[config.mk]
export PLATFORM = asap7
export DESIGN_NAME = scanline_irq_ctrl_flat
export DESIGN_NICKNAME = d
export VERILOG_FILES = /design/src/rtl/scanline_irq_ctrl_pkg.sv /design/src/rtl/scanline_irq_ctrl_if.sv /design/src/rtl/scanline_irq_ctrl_a12_edge_filter.sv /design/src/rtl/scanline_irq_ctrl.sv /design/src/flat_wrapper.sv
export SDC_FILE = /design/constraint.sdc
export NUM_CORES = 1
export LEC_CHECK = 0
export BUFFER_PORTS_ARGS = -buffer_cell BUFx2_ASAP7_75t_R
export CAP_MARGIN = 5
export CORE_MARGIN = 1.5
export CORE_UTILIZATION = 50
export CORNER = BC
export DETAILED_ROUTE_END_ITERATION = 10
export PLACE_DENSITY_LB_ADDON = 0.1
export REMOVE_ABC_BUFFERS = 1
export SKIP_CTS_REPAIR_TIMING = 1
export SLEW_MARGIN = 20
export SYNTH_ARGS = -nofsm -noshare
export SYNTH_HDL_FRONTEND = slang
export SYNTH_SLANG_ARGS = --single-unit
[constraint.sdc]
# times in ps, capacitances in fF
create_clock -name m2 -period 440 [get_ports m2]
set_input_delay 44 -clock m2 [delete_from_list [all_inputs] [get_ports m2]]
set_output_delay 44 -clock m2 [all_outputs]
set_load 1 [all_outputs]
[src/rtl/scanline_irq_ctrl_pkg.sv]
// rtl/scanline_irq_ctrl_pkg.sv - shared mapper constants for the scanline IRQ block
package scanline_irq_ctrl_pkg;

  // Mapper register select encodings for the scanline IRQ register group
  typedef enum logic [1:0] {
    REG_LATCH   = 2'd0,
    REG_RELOAD  = 2'd1,
    REG_DISABLE = 2'd2,
    REG_ENABLE  = 2'd3
  } reg_sel_e;

  // A12 rising-edge filter states
  typedef enum logic [1:0] {
    LOW_WAIT = 2'd0,
    ARMED    = 2'd1,
    HIGH     = 2'd2
  } a12_state_e;

  localparam int A12_LOW_MIN_DEFAULT = 3;
  localparam int COUNTER_W           = 8;

endpackage

[src/rtl/scanline_irq_ctrl_if.sv]
// rtl/scanline_irq_ctrl_if.sv - mapper register write bus into the scanline IRQ block
interface scanline_irq_ctrl_if;
  import scanline_irq_ctrl_pkg::*;

  logic                 reg_wr;
  logic [1:0]           reg_sel;
  logic [COUNTER_W-1:0] reg_data;

  modport master (
    output reg_wr,
    output reg_sel,
    output reg_data
  );

  modport slave (
    input reg_wr,
    input reg_sel,
    input reg_data
  );

endinterface

[src/rtl/scanline_irq_ctrl_a12_edge_filter.sv]
// rtl/scanline_irq_ctrl_a12_edge_filter.sv - A12 synchronizer and low-time-qualified rise detector
module a12_edge_filter
  import scanline_irq_ctrl_pkg::*;
#(
  parameter int A12_LOW_MIN = A12_LOW_MIN_DEFAULT
) (
  input  logic m2,
  input  logic reset_n,
  input  logic ppu_a12,
  output logic clk_event
);

  localparam int CW = (A12_LOW_MIN < 2) ? 1 : $clog2(A12_LOW_MIN + 1);

  logic          a12_s1;
  logic          a12_s2;
  a12_state_e    state;
  logic [CW-1:0] low_cnt;

  always_ff @(posedge m2 or negedge reset_n) begin
    if (!reset_n) begin
      a12_s1    <= 1'b0;
      a12_s2    <= 1'b0;
      state     <= LOW_WAIT;
      low_cnt   <= '0;
      clk_event <= 1'b0;
    end else begin
      a12_s1    <= ppu_a12;
      a12_s2    <= a12_s1;
      clk_event <= 1'b0;
      case (state)
        LOW_WAIT: begin
          if (a12_s2) begin
            state <= HIGH;
          end else begin
            if (int'(low_cnt) < A12_LOW_MIN) begin
              low_cnt <= low_cnt + CW'(1);
            end
            if (int'(low_cnt) + 1 >= A12_LOW_MIN) begin
              state <= ARMED;
            end
          end
        end
        ARMED: begin
          if (a12_s2) begin
            state     <= HIGH;
            clk_event <= 1'b1;
          end
        end
        HIGH: begin
          // The falling sample itself is the first qualifying low cycle
          if (!a12_s2) begin
            low_cnt <= CW'(1);
            state   <= (A12_LOW_MIN <= 1) ? ARMED : LOW_WAIT;
          end
        end
        default: begin
          state   <= LOW_WAIT;
          low_cnt <= '0;
        end
      endcase
    end
  end

endmodule

[src/rtl/scanline_irq_ctrl.sv]
// rtl/scanline_irq_ctrl.sv - scanline counter and IRQ register block driven by filtered A12 rises
module scanline_irq_ctrl
  import scanline_irq_ctrl_pkg::*;
#(
  parameter int A12_LOW_MIN      = A12_LOW_MIN_DEFAULT,
  parameter bit REV_A            = 1'b0,
  parameter bit USE_SCANLINE_IRQ = 1'b1
) (
  input  logic                  m2,
  input  logic                  reset_n,
  input  logic                  ppu_a12,
  scanline_irq_ctrl_if.slave    bus,
  output logic                  irq,
  output logic [COUNTER_W-1:0]  counter_q
);

  generate
    if (USE_SCANLINE_IRQ) begin : g_irq
      logic                 clk_event;
      logic [COUNTER_W-1:0] latch;
      logic [COUNTER_W-1:0] counter;
      logic                 reload_flag;
      logic                 enabled;
      logic                 pending;
      logic                 irq_n;

      logic [COUNTER_W-1:0] latch_nxt;
      logic [COUNTER_W-1:0] counter_nxt;
      logic [COUNTER_W-1:0] ev_cnt;
      logic                 reload_flag_nxt;
      logic                 enabled_nxt;
      logic                 pending_nxt;

      a12_edge_filter #(
        .A12_LOW_MIN (A12_LOW_MIN)
      ) u_filter (
        .m2        (m2),
        .reset_n   (reset_n),
        .ppu_a12   (ppu_a12),
        .clk_event (clk_event)
      );

      // Event is evaluated on pre-write state, then the register write lands on top
      always_comb begin
        latch_nxt       = latch;
        counter_nxt     = counter;
        ev_cnt          = counter;
        reload_flag_nxt = reload_flag;
        enabled_nxt     = enabled;
        pending_nxt     = pending;

        if (clk_event) begin
          if ((counter == '0) || reload_flag) begin
            ev_cnt          = latch;
            reload_flag_nxt = 1'b0;
          end else begin
            ev_cnt = counter - COUNTER_W'(1);
          end
          counter_nxt = ev_cnt;
          if ((ev_cnt == '0) && enabled &&
              (!REV_A || (counter != '0) || reload_flag)) begin
            pending_nxt = 1'b1;
          end
        end

        if (bus.reg_wr) begin
          case (reg_sel_e'(bus.reg_sel))
            REG_LATCH: begin
              latch_nxt = bus.reg_data;
            end
            REG_RELOAD: begin
              // A coincident event keeps its counter result; the flag forces the next load
              reload_flag_nxt = 1'b1;
              if (!clk_event) begin
                counter_nxt = '0;
              end
            end
            REG_DISABLE: begin
              enabled_nxt = 1'b0;
              pending_nxt = 1'b0;
            end
            REG_ENABLE: begin
              enabled_nxt = 1'b1;
            end
            default: begin
              enabled_nxt = enabled;
            end
          endcase
        end
      end

      always_ff @(posedge m2 or negedge reset_n) begin
        if (!reset_n) begin
          latch       <= '0;
          counter     <= '0;
          reload_flag <= 1'b0;
          enabled     <= 1'b0;
          pending     <= 1'b0;
          irq_n       <= 1'b1;
        end else begin
          latch       <= latch_nxt;
          counter     <= counter_nxt;
          reload_flag <= reload_flag_nxt;
          enabled     <= enabled_nxt;
          pending     <= pending_nxt;
          irq_n       <= ~pending_nxt;
        end
      end

      assign irq       = irq_n;
      assign counter_q = counter;
    end else begin : g_none
      assign irq       = 1'b1;
      assign counter_q = '0;
    end
  endgenerate

endmodule

[src/flat_wrapper.sv]
// flat-port wrapper written by rule: the top's interface ports become plain ports
module scanline_irq_ctrl_flat import scanline_irq_ctrl_pkg::*;
#(
  parameter int A12_LOW_MIN      = A12_LOW_MIN_DEFAULT,
  parameter bit REV_A            = 1'b0,
  parameter bit USE_SCANLINE_IRQ = 1'b1
)
  (m2, reset_n, ppu_a12, irq, counter_q, bus_reg_wr, bus_reg_sel, bus_reg_data);
  scanline_irq_ctrl_if bus_i ();
  input  logic m2;
  input  logic reset_n;
  input  logic ppu_a12;
  output logic irq;
  output logic [COUNTER_W-1:0] counter_q;
  input wire logic [$bits(bus_i.reg_wr)-1:0] bus_reg_wr;
  input wire logic [$bits(bus_i.reg_sel)-1:0] bus_reg_sel;
  input wire logic [$bits(bus_i.reg_data)-1:0] bus_reg_data;
  assign bus_i.reg_wr = bus_reg_wr;
  assign bus_i.reg_sel = bus_reg_sel;
  assign bus_i.reg_data = bus_reg_data;
  scanline_irq_ctrl #(.A12_LOW_MIN(A12_LOW_MIN), .REV_A(REV_A), .USE_SCANLINE_IRQ(USE_SCANLINE_IRQ)) u_core (.m2(m2), .reset_n(reset_n), .ppu_a12(ppu_a12), .bus(bus_i), .irq(irq), .counter_q(counter_q));
endmodule
==> flow_metrics.py, run 1 <==
metrics = {
    "worst_setup_path": {
        "r2r_setup_slack_ps": 227,
        "startpoint": "u_core.counter_q[2]",
        "startpoint_type": "flop",
        "rr_startpoint": "u_core.counter_q[2]",
        "crit_arrival_ps": 238,
        "reg2regPathDepth": 5,
        "critPathKind": "reg -> reg",
        "r2r_end": "u_core.g_irq.pending",
        "endpoint_kind": "flop",
        "crit_required_ps": 465,
        "cp_max_fo": 12,
    },
    "yosys": {
        "synth_ff_type": "DFFASRHQNx1",
        "synth-simple-area-share_pct": 19.1,
        "synth_area_um2": 20.0,
        "synth_xor_area_share_pct": 2.40,
        "yosysTopAreaCellShare_pct": 51.1,
        "synth_commonest_cells": "DFFASRHQNx1 (27), INVx1 (21), AO21x1 (17)",
        "synth-seq-cells": 27,
        "synth_compound_area_share_pct": 20.3,
        "synth_comb_area_leader": "compound AO/OA/AOI/OAI gates",
        "ys_types": 28,
        "synth_top_cell_by_area": "DFFASRHQNx1",
        "synth.most_common_cell": "DFFASRHQNx1",
        "synth-adder-area-share_pct": 0,
        "synth_area_leaders": "DFFASRHQNx1 (51%), AO21x1 (7.4%), NOR2x1 (6.6%), OAI22x1 (5.1%), INVx1 (4.6%)",
        "syn-instance-count": 135,
        "yosysWarnings": 1,
        "avgSynthCellArea_um2": 0.148,
        "async_flop_share_pct": 100,
        "ys_seq_area_share_pct": 51.1,
    },
    "route": {
        "wirelength_um": 349,
        "m2_length_um": 138,
        "drt-pass1-iter-count": 2,
        "drc_errors": 0,
        "wl_per_cell_um": 1.54,
        "postRouteAntennaNets": 0,
        "vias": 1356,
        "routed_via_density": 5.97,
        "route.m4.wl_um": 39,
        "m3_length_um": 161,
        "first_iter_violations": 34,
    },
    "clock_network": {
        "cts-root-buf": "BUFx2",
        "htreeDepth": 1,
        "clk_latency_ps": 38,
        "clock_path_buffers": 2,
        "cts_buffers": 3,
        "clock-sinks": 27,
        "cts.clk_slew.worst_paths_ps": 34,
        "cts_tree": "built",
    },
    "global_routing": {
        "track_usage_pct": 5.00,
        "gr-usage-m3_pct": 9.34,
        "grt_max_degree": 28,
        "first_global_vias": 1247,
        "use_m2_pct": 11.7,
        "grt_first_pass_wirelength_um": 576,
        "grt.m4_usage_pct": 1.96,
        "grt_overflow_total": 0,
        "top_usage_layer": "M2",
    },
    "floorplanning": {
        "core_um2": 37.2,
        "pin_count": 23,
        "fp.dieW_um": 9.33,
        "die_h_um": 9.33,
        "fp-row-count": 22,
        "initial_utilization_pct": 53.8,
        "die_area_um2": 87.0,
    },
    "place": {
        "dp.cells": 222,
        "hpwl_um": 271,
        "port_buffers": 22,
        "routabilityCongestion": 0.507,
    },
    "power_and_ir_drop": {
        "ir_worst_vdd_mv": 2.75,
        "power_density_nw_per_um2": 11500,
        "p_leak_nw": 10.3,
    },
    "min_path": {
        "hold_path_class": "in -> async",
    },
    "timing": {
        "report.final.slew_viol_count": 0,
        "fmax_ghz": 4.70,
        "rsz0062_at_grt": "no",
        "hold_viol_final": 0,
        "max_slew_margin_pct": 68.1,
        "post-route-min-period_ps": 213,
        "fin_skew_ps": 3.70,
        "worst_pin_slew_ps": 102,
        "finalSetupViolations": 0,
        "tns_ps": 0,
        "final.period_utilization_pct": 48.4,
        "hold_ws_ps": 11.1,
    },
    "final_layout": {
        "finish.net_count": 198,
        "finalNonFillerCells": 227,
        "diodes": 0,
        "syn_to_final_growth_pct": 20.5,
        "final_util_pct": 64.9,
        "drive_gt1_share_pct": 22.4,
    },
    "status": {
        "status": "complete, no violations",
    },
    "job": {
        "cap_violations": 0,
    },
}
## registers in the layout, indices dropped and copies added (netlist names)
| register | cells |
|---|---|
| u_core.g_irq.u_filter.a12_s2 | 1 |
| u_core.g_irq.u_filter.clk_event | 1 |
| u_core.g_irq.enabled | 1 |
| u_core.g_irq.u_filter.a12_s1 | 1 |
| u_core.irq | 1 |
| u_core.g_irq.latch | 8 |
| u_core.g_irq.pending | 1 |
| u_core.g_irq.u_filter.state | 2 |
| u_core.g_irq.u_filter.low_cnt | 2 |
| u_core.g_irq.reload_flag | 1 |
| u_core.counter_q | 8 |
## per-layer routing
metal	vias to the layer above	part of all wire, %
M1	526	-
M2	729	40
M3	88	46
M6	0	0
M5	0	2.9
M4	13	11
M7	-	0
## kinds of logic after synthesis
family	count (synthesis)
buffers and inverters	26
xor gates and xnor gates	3
other	1
AOI/OAI and AO/OA	37
and+or+nand+nor	41
DFF	27
## metrics by stage
step | worst slack [ps] | area, um^2 | total power, mW
2_1_floorplan | 243 | 20.7 | 0.205
3_3_place_gp | 237 | 23.6 | 0.224
3_5_place_dp | 234 | 23.6 | 0.225
4_1_cts | 229 | 24.1 | 0.277
5_1_grt | 224 | 24.1 | 0.285
6_report | 227 | 24.1 | 0.276
## cell usage in the layout (no fill, tap or decap), types with 2 or more instances in the layout
master        n
OR4x1         2
AND4x2        2
XNOR2x2       3
OR3x1         4
DFFASRHQNx1  27
NAND2x1       5
INVx1        21
TIEHIx1      27
NOR2x1       15
AND3x1        3
AO221x1       2
AOI21x1       3
AO32x1        2
AO21x2        2
AND2x2        4
AND4x1        3
BUFx2        26
AO21x1       17
OAI22x1       7
## worst max path at each step
stage / end / depth (start not counted) / slack, ps
2_1_floorplan: u_core.g_irq.pending / 5 / 243
3_3_place_gp: u_core.g_irq.pending / 5 / 237
3_5_place_dp: u_core.g_irq.pending / 5 / 234
4_1_cts: u_core.g_irq.pending / 5 / 229
5_1_grt: u_core.g_irq.pending / 5 / 224
6_report: u_core.g_irq.pending / 5 / 227
## power by group
part / switching, mW / leakage, nW / internal (mW)
Combinational: 0.0522 / 6.85 / 0.0555
Clock: 0.0280 / 0.359 / 0.0249
Sequential: 0.0212 / 3.05 / 0.0945
## critical path, cell delays in order (launching register included)
cell	delay (ps)
DFFASRHQNx1	61
AND4x2	36
AO21x2	32
AO32x1	30
AND3x2	24
AO21x2	16
## cell type report
cell class | instances | area (um^2)
Fill cell | 215 | 13.1
Sequential cell | 27 | 10.2
Multi-Input combinational cell | 81 | 8.38
Timing Repair Buffer | 23 | 1.68
Tap cell | 44 | 1.28
Tie cell | 27 | 1.18
Inverter | 21 | 0.919
Clock buffer | 4 | 0.452
No activity file was read; power rests on OpenSTA's default activity.
==> inputs of run 2 (changes only) <==
- ABC_AREA: not set -> 1
- clock period: 440 -> 210 ps (I/O delays scaled with it)
==> flow_metrics.py, run 2 <==
metrics = {
    "status": {
        "status": "complete, no violations",
    },
    "yosys": {
        "async_flop_share_pct": 100,
        "ys_types": 23,
        "yosysTopAreaCellShare_pct": 44.5,
        "synth_ff_type": "DFFASRHQNx1",
        "synth_area_um2": 23.0,
        "syn-instance-count": 175,
        "avgSynthCellArea_um2": 0.132,
        "synth_top_cell_by_area": "DFFASRHQNx1",
        "synth_area_leaders": "DFFASRHQNx1 (44%), NOR2x1 (9.1%), NAND2x1 (8.0%), AO21x1 (7.6%), INVx1 (6.3%)",
        "yosysWarnings": 1,
        "synth-seq-cells": 27,
        "synth_commonest_cells": "INVx1 (33), DFFASRHQNx1 (27), NOR2x1 (24)",
        "synth.most_common_cell": "INVx1",
        "ys_seq_area_share_pct": 44.5,
    },
    "power_and_ir_drop": {
        "finalPower_mw": 0.615,
        "power_density_nw_per_um2": 20900,
        "ir_worst_vdd_mv": 4.62,
        "p_leak_nw": 15.1,
    },
    "timing": {
        "worst_pin_slew_ps": 105,
        "rsz0062_at_grt": "no",
        "max_slew_margin_pct": 67.0,
        "fin_skew_ps": 2.92,
        "report.final.slew_viol_count": 0,
        "hold_ws_ps": 1.47,
        "worst_slack_ps": 7.37,
        "final.period_utilization_pct": 96.5,
        "hold_viol_final": 0,
        "post-route-min-period_ps": 203,
        "fmax_ghz": 4.94,
        "finalSetupViolations": 0,
        "tns_ps": 0,
    },
    "place": {
        "routabilityCongestion": 0.526,
        "hpwl_um": 332,
        "dpl_cell_area_um2": 27.7,
        "dp.cells": 277,
        "port_buffers": 22,
        "pre_cts_slack_ps": 2.84,
    },
    "route": {
        "postRouteAntennaNets": 0,
        "routed_via_density": 5.49,
        "wl_per_cell_um": 1.40,
        "wirelength_um": 417,
        "vias": 1636,
        "drt-pass1-iter-count": 2,
        "drc_errors": 0,
        "first_iter_violations": 18,
    },
    "min_path": {
        "hold_path_class": "in -> async",
    },
    "floorplanning": {
        "die_area_um2": 95.7,
        "initial_utilization_pct": 52.6,
        "die_h_um": 9.79,
        "pin_count": 23,
        "fp-row-count": 24,
        "core_um2": 43.7,
        "fp.dieW_um": 9.79,
    },
    "clock_network": {
        "cts.clk_slew.worst_paths_ps": 32,
        "cts_tree": "built",
        "htreeDepth": 1,
        "cts-root-buf": "BUFx2",
        "clock-sinks": 27,
        "cts_buffers": 3,
        "clk_latency_ps": 37,
        "clock_path_buffers": 2,
    },
    "global_routing": {
        "gr-usage-m3_pct": 11.9,
        "grt.m4_usage_pct": 1.62,
        "grt_max_degree": 28,
        "first_global_vias": 1543,
        "top_usage_layer": "M3",
        "use_m2_pct": 11.9,
        "grt_overflow_total": 0,
        "grt_first_pass_wirelength_um": 697,
        "track_usage_pct": 5.55,
    },
    "worst_setup_path": {
        "reg2regPathDepth": 10,
        "endpoint_kind": "flop",
        "cp_max_fo": 3,
        "crit_required_ps": 235,
        "startpoint": "u_core.counter_q[0]",
        "critPathCapture": "u_core.irq",
        "rr_startpoint": "u_core.counter_q[0]",
        "crit_arrival_ps": 227,
        "r2r_setup_slack_ps": 7,
        "startpoint_type": "flop",
        "critPathKind": "reg -> reg",
        "r2r_end": "u_core.irq",
    },
    "final_layout": {
        "finalNonFillerCells": 298,
        "drive_gt1_share_pct": 27.6,
        "final_util_pct": 67.3,
        "mostFrequentLayoutCell": "BUFx2",
        "diodes": 0,
        "layout_common_cells": "BUFx2 (37), INVx1 (33), DFFASRHQNx1 (27), TIEHIx1 (27), NOR2x1 (24)",
        "syn_to_final_growth_pct": 27.8,
        "finalInstanceArea_um2": 29.4,
        "finish.net_count": 265,
    },
    "job": {
        "cap_violations": 0,
    },
}
run 2: cell count changes in the layout (fill, tap and decap cells not counted), moves of 3 or more:
cell and delta:
AND4x1 -3, OAI21x1 +8, OR3x1 -4, BUFx2 +11, INVx1 +12, OAI22x1 -6
BUFx3 +16, NAND2x1 +16, AO21x1 +3, NOR2x1 +9, AND3x1 +7, NAND2x2 +3
run 2: worst min path at each step:
stage / to / slack [ps] / depth (start not counted) / startpoint
finish: u_core.counter_q[4] / 1 / 2 / reset_n
global route: u_core.g_irq.u_filter.a12_s1 / 2 / 3 / ppu_a12
CTS: u_core.g_irq.u_filter.a12_s1 / -22 / 1 / ppu_a12
detailed placement: u_core.g_irq.u_filter.a12_s1 / 22 / 1 / ppu_a12
global placement: u_core.g_irq.u_filter.a12_s1 / 22 / 1 / ppu_a12
floorplan: u_core.irq / -5 / 0 / reset_n
run 2: cell families after synthesis:
group / count (synthesis) / share of synthesized area (%)
simple gates: 67 / 27.7
compound gates: 39 / 17.4
buf+inv: 38 / 8.11
flops: 27 / 44.5
xor+xnor: 3 / 2.09
other cells: 1 / 0.190
run 2: routing by layer:
layer / share of wire, % / wire length (um)
M2: 36 / 152
M3: 54 / 226
M4: 7.2 / 30
M5: 2.2 / 9
M6: 0 / 0
M7: 0 / 0
run 2: worst max-delay path: stages (launching register included):
cell	delay (ps)
DFFASRHQNx1	55
NAND2x2	17
NOR2x2	11
BUFx3	16
XOR2x2	24
NAND2x1	7
NAND2x1	14
NOR2x1	12
NAND3x1	12
OAI21x1	12
NAND2x2	9
run 2: cell type report:
class                   count  area (um^2)
fillers                   252         14.3
multi-input cells         109         11.0
flip-flops and latches     27         10.2
repair buffers             49         3.81
inverters                  34         1.50
well taps                  48         1.40
tie cells                  27         1.18
clock buffers               4        0.292
run 2: power by group:
| part | internal, mW | switching [mW] |
|---|---|---|
| combinational | 0.144 | 0.174 |
| clock | 0.0257 | 0.0571 |
| sequential | 0.187 | 0.0277 |
| total | 0.357 | 0.259 |
==> inputs of run 3 (changes only) <==
==> constraint.sdc (replaced) <==
# times in ps, capacitances in fF
create_clock -name m2 -period 210 [get_ports m2]
set_input_delay 42 -clock m2 [delete_from_list [all_inputs] [get_ports m2]]
set_output_delay 42 -clock m2 [all_outputs]
set_load 1 [all_outputs]
==> flow_metrics.py, run 3 (synthesis results as in run 2) <==
metrics = {
    "place": {
        "hpwl_um": 328,
        "dpl_cell_area_um2": 27.7,
        "routabilityCongestion": 0.528,
        "dp.cells": 277,
        "pre_cts_slack_ps": 0.829,
        "port_buffers": 22,
    },
    "power_and_ir_drop": {
        "ir_worst_vdd_mv": 4.55,
        "power_density_nw_per_um2": 21300,
        "p_switching_mw": 0.260,
        "seqPwrFrac_pct": 35.1,
        "p_leak_nw": 14.6,
        "pwr-share-comb_pct": 51.3,
        "power.internal_mw": 0.351,
        "clockPowerShare_pct": 13.7,
        "power_switching_share_pct": 42.5,
        "finalPower_mw": 0.611,
    },
    "global_routing": {
        "grt_overflow_total": 0,
        "use_m2_pct": 11.6,
        "first_global_vias": 1509,
        "grt.m4_usage_pct": 1.50,
        "top_usage_layer": "M3",
        "grt_first_pass_wirelength_um": 690,
        "grt_max_degree": 28,
        "gr-usage-m3_pct": 11.6,
        "track_usage_pct": 5.47,
    },
    "floorplanning": {
        "core_um2": 43.7,
        "die_area_um2": 95.7,
        "pin_count": 23,
        "initial_utilization_pct": 52.6,
        "die_h_um": 9.79,
        "fp-row-count": 24,
        "fp.dieW_um": 9.79,
    },
    "final_layout": {
        "drive_gt1_share_pct": 24.7,
        "finalNonFillerCells": 287,
        "finish.net_count": 254,
        "final_util_pct": 65.5,
        "fillers": 249,
        "layout_common_cells": "INVx1 (33), BUFx2 (27), DFFASRHQNx1 (27), TIEHIx1 (27), NOR2x1 (24)",
        "mostFrequentLayoutCell": "INVx1",
        "diodes": 0,
        "finalInstanceArea_um2": 28.6,
        "syn_to_final_growth_pct": 24.4,
    },
    "route": {
        "first_iter_violations": 23,
        "drc_errors": 0,
        "postRouteAntennaNets": 0,
        "wirelength_um": 412,
        "drt-pass1-iter-count": 3,
        "wl_per_cell_um": 1.44,
        "vias": 1578,
        "routed_via_density": 5.50,
    },
    "job": {
        "cap_violations": 0,
    },
    "worst_setup_path": {
        "startpoint_type": "flop",
        "endpoint_kind": "flop",
        "crit_arrival_ps": 235,
        "r2r_setup_slack_ps": 1,
        "crit_required_ps": 236,
        "critPathKind": "reg -> reg",
        "cp_max_fo": 7,
    },
    "timing": {
        "report.final.slew_viol_count": 0,
        "post-route-min-period_ps": 209,
        "worst_pin_slew_ps": 102,
        "fin_skew_ps": 3.88,
        "tns_ps": 0,
        "worst_slack_ps": 1.08,
        "fmax_ghz": 4.79,
        "finalSetupViolations": 0,
        "hold_viol_final": 0,
        "final.period_utilization_pct": 99.5,
        "max_slew_margin_pct": 68.0,
        "rsz0062_at_grt": "yes",
        "hold_ws_ps": 9.69,
    },
    "clock_network": {
        "htreeDepth": 1,
        "cts-root-buf": "BUFx2",
        "cts_tree": "built",
        "clock_path_buffers": 2,
        "clk_latency_ps": 38,
        "cts.clk_slew.worst_paths_ps": 33,
        "cts_buffers": 3,
        "clock-sinks": 27,
    },
    "min_path": {
        "hold_path_class": "in -> async",
    },
    "status": {
        "status": "complete, no violations",
    },
}
==> run 3: power groups by stage <==
stage	clock [mW]	combinational, mW	sequential (mW)
global placement	0	0.293	0.219
detailed placement	0	0.295	0.219
CTS	0.0850	0.296	0.215
finish	0.0835	0.313	0.214
floorplan	0	0.226	0.221
global route	0.0892	0.328	0.216
==> run 3: worst max-delay path: stages (launching register included) <==
cell,delay [ps]
DFFASRHQNx1,52
NAND2x1,12
NOR2x1,14
AOI21x1,23
BUFx3,21
NOR2x1,8
NOR2x1,12
NAND2x1,13
NOR2x1,14
INVx2,8
OAI21x1,10
NAND2x2,9
==> run 3: worst paths after layout <==
path                            cells after the start                    startpoint                           end
worst max-delay path                               11           u_core.counter_q[5]                    u_core.irq
worst min-delay path                                1                       reset_n           u_core.counter_q[6]
worst max register to register                     11           u_core.counter_q[5]                    u_core.irq
worst min register to register                      1  u_core.g_irq.u_filter.a12_s1  u_core.g_irq.u_filter.a12_s2
max in group asynchronous                           1                       reset_n                    u_core.irq
min in group m2                                     2                       ppu_a12  u_core.g_irq.u_filter.a12_s1
==> run 3: layout make-up <==
cell class                 count  area [um^2]  share of cell area [%]
multi-input combinational    109         11.0                    38.4
sequential                    27         10.2                    35.7
timing repair buffer          38         3.05                    10.6
inverter                      34         1.50                    5.24
tap                           48         1.40                    4.89
tie                           27         1.18                    4.12
clock buffer                   4        0.292                    1.02
==> run 3: per-layer routing <==
| layer | routed length (um) | up-vias | part of all wire, % |
|---|---|---|---|
| M5 | 11 | 0 | 2.7 |
| M1 | - | 644 | - |
| M6 | 0 | 0 | 0 |
| M3 | 211 | 74 | 51 |
| M7 | 0 | - | 0 |
| M4 | 34 | 14 | 8.3 |
| M2 | 154 | 846 | 37 |
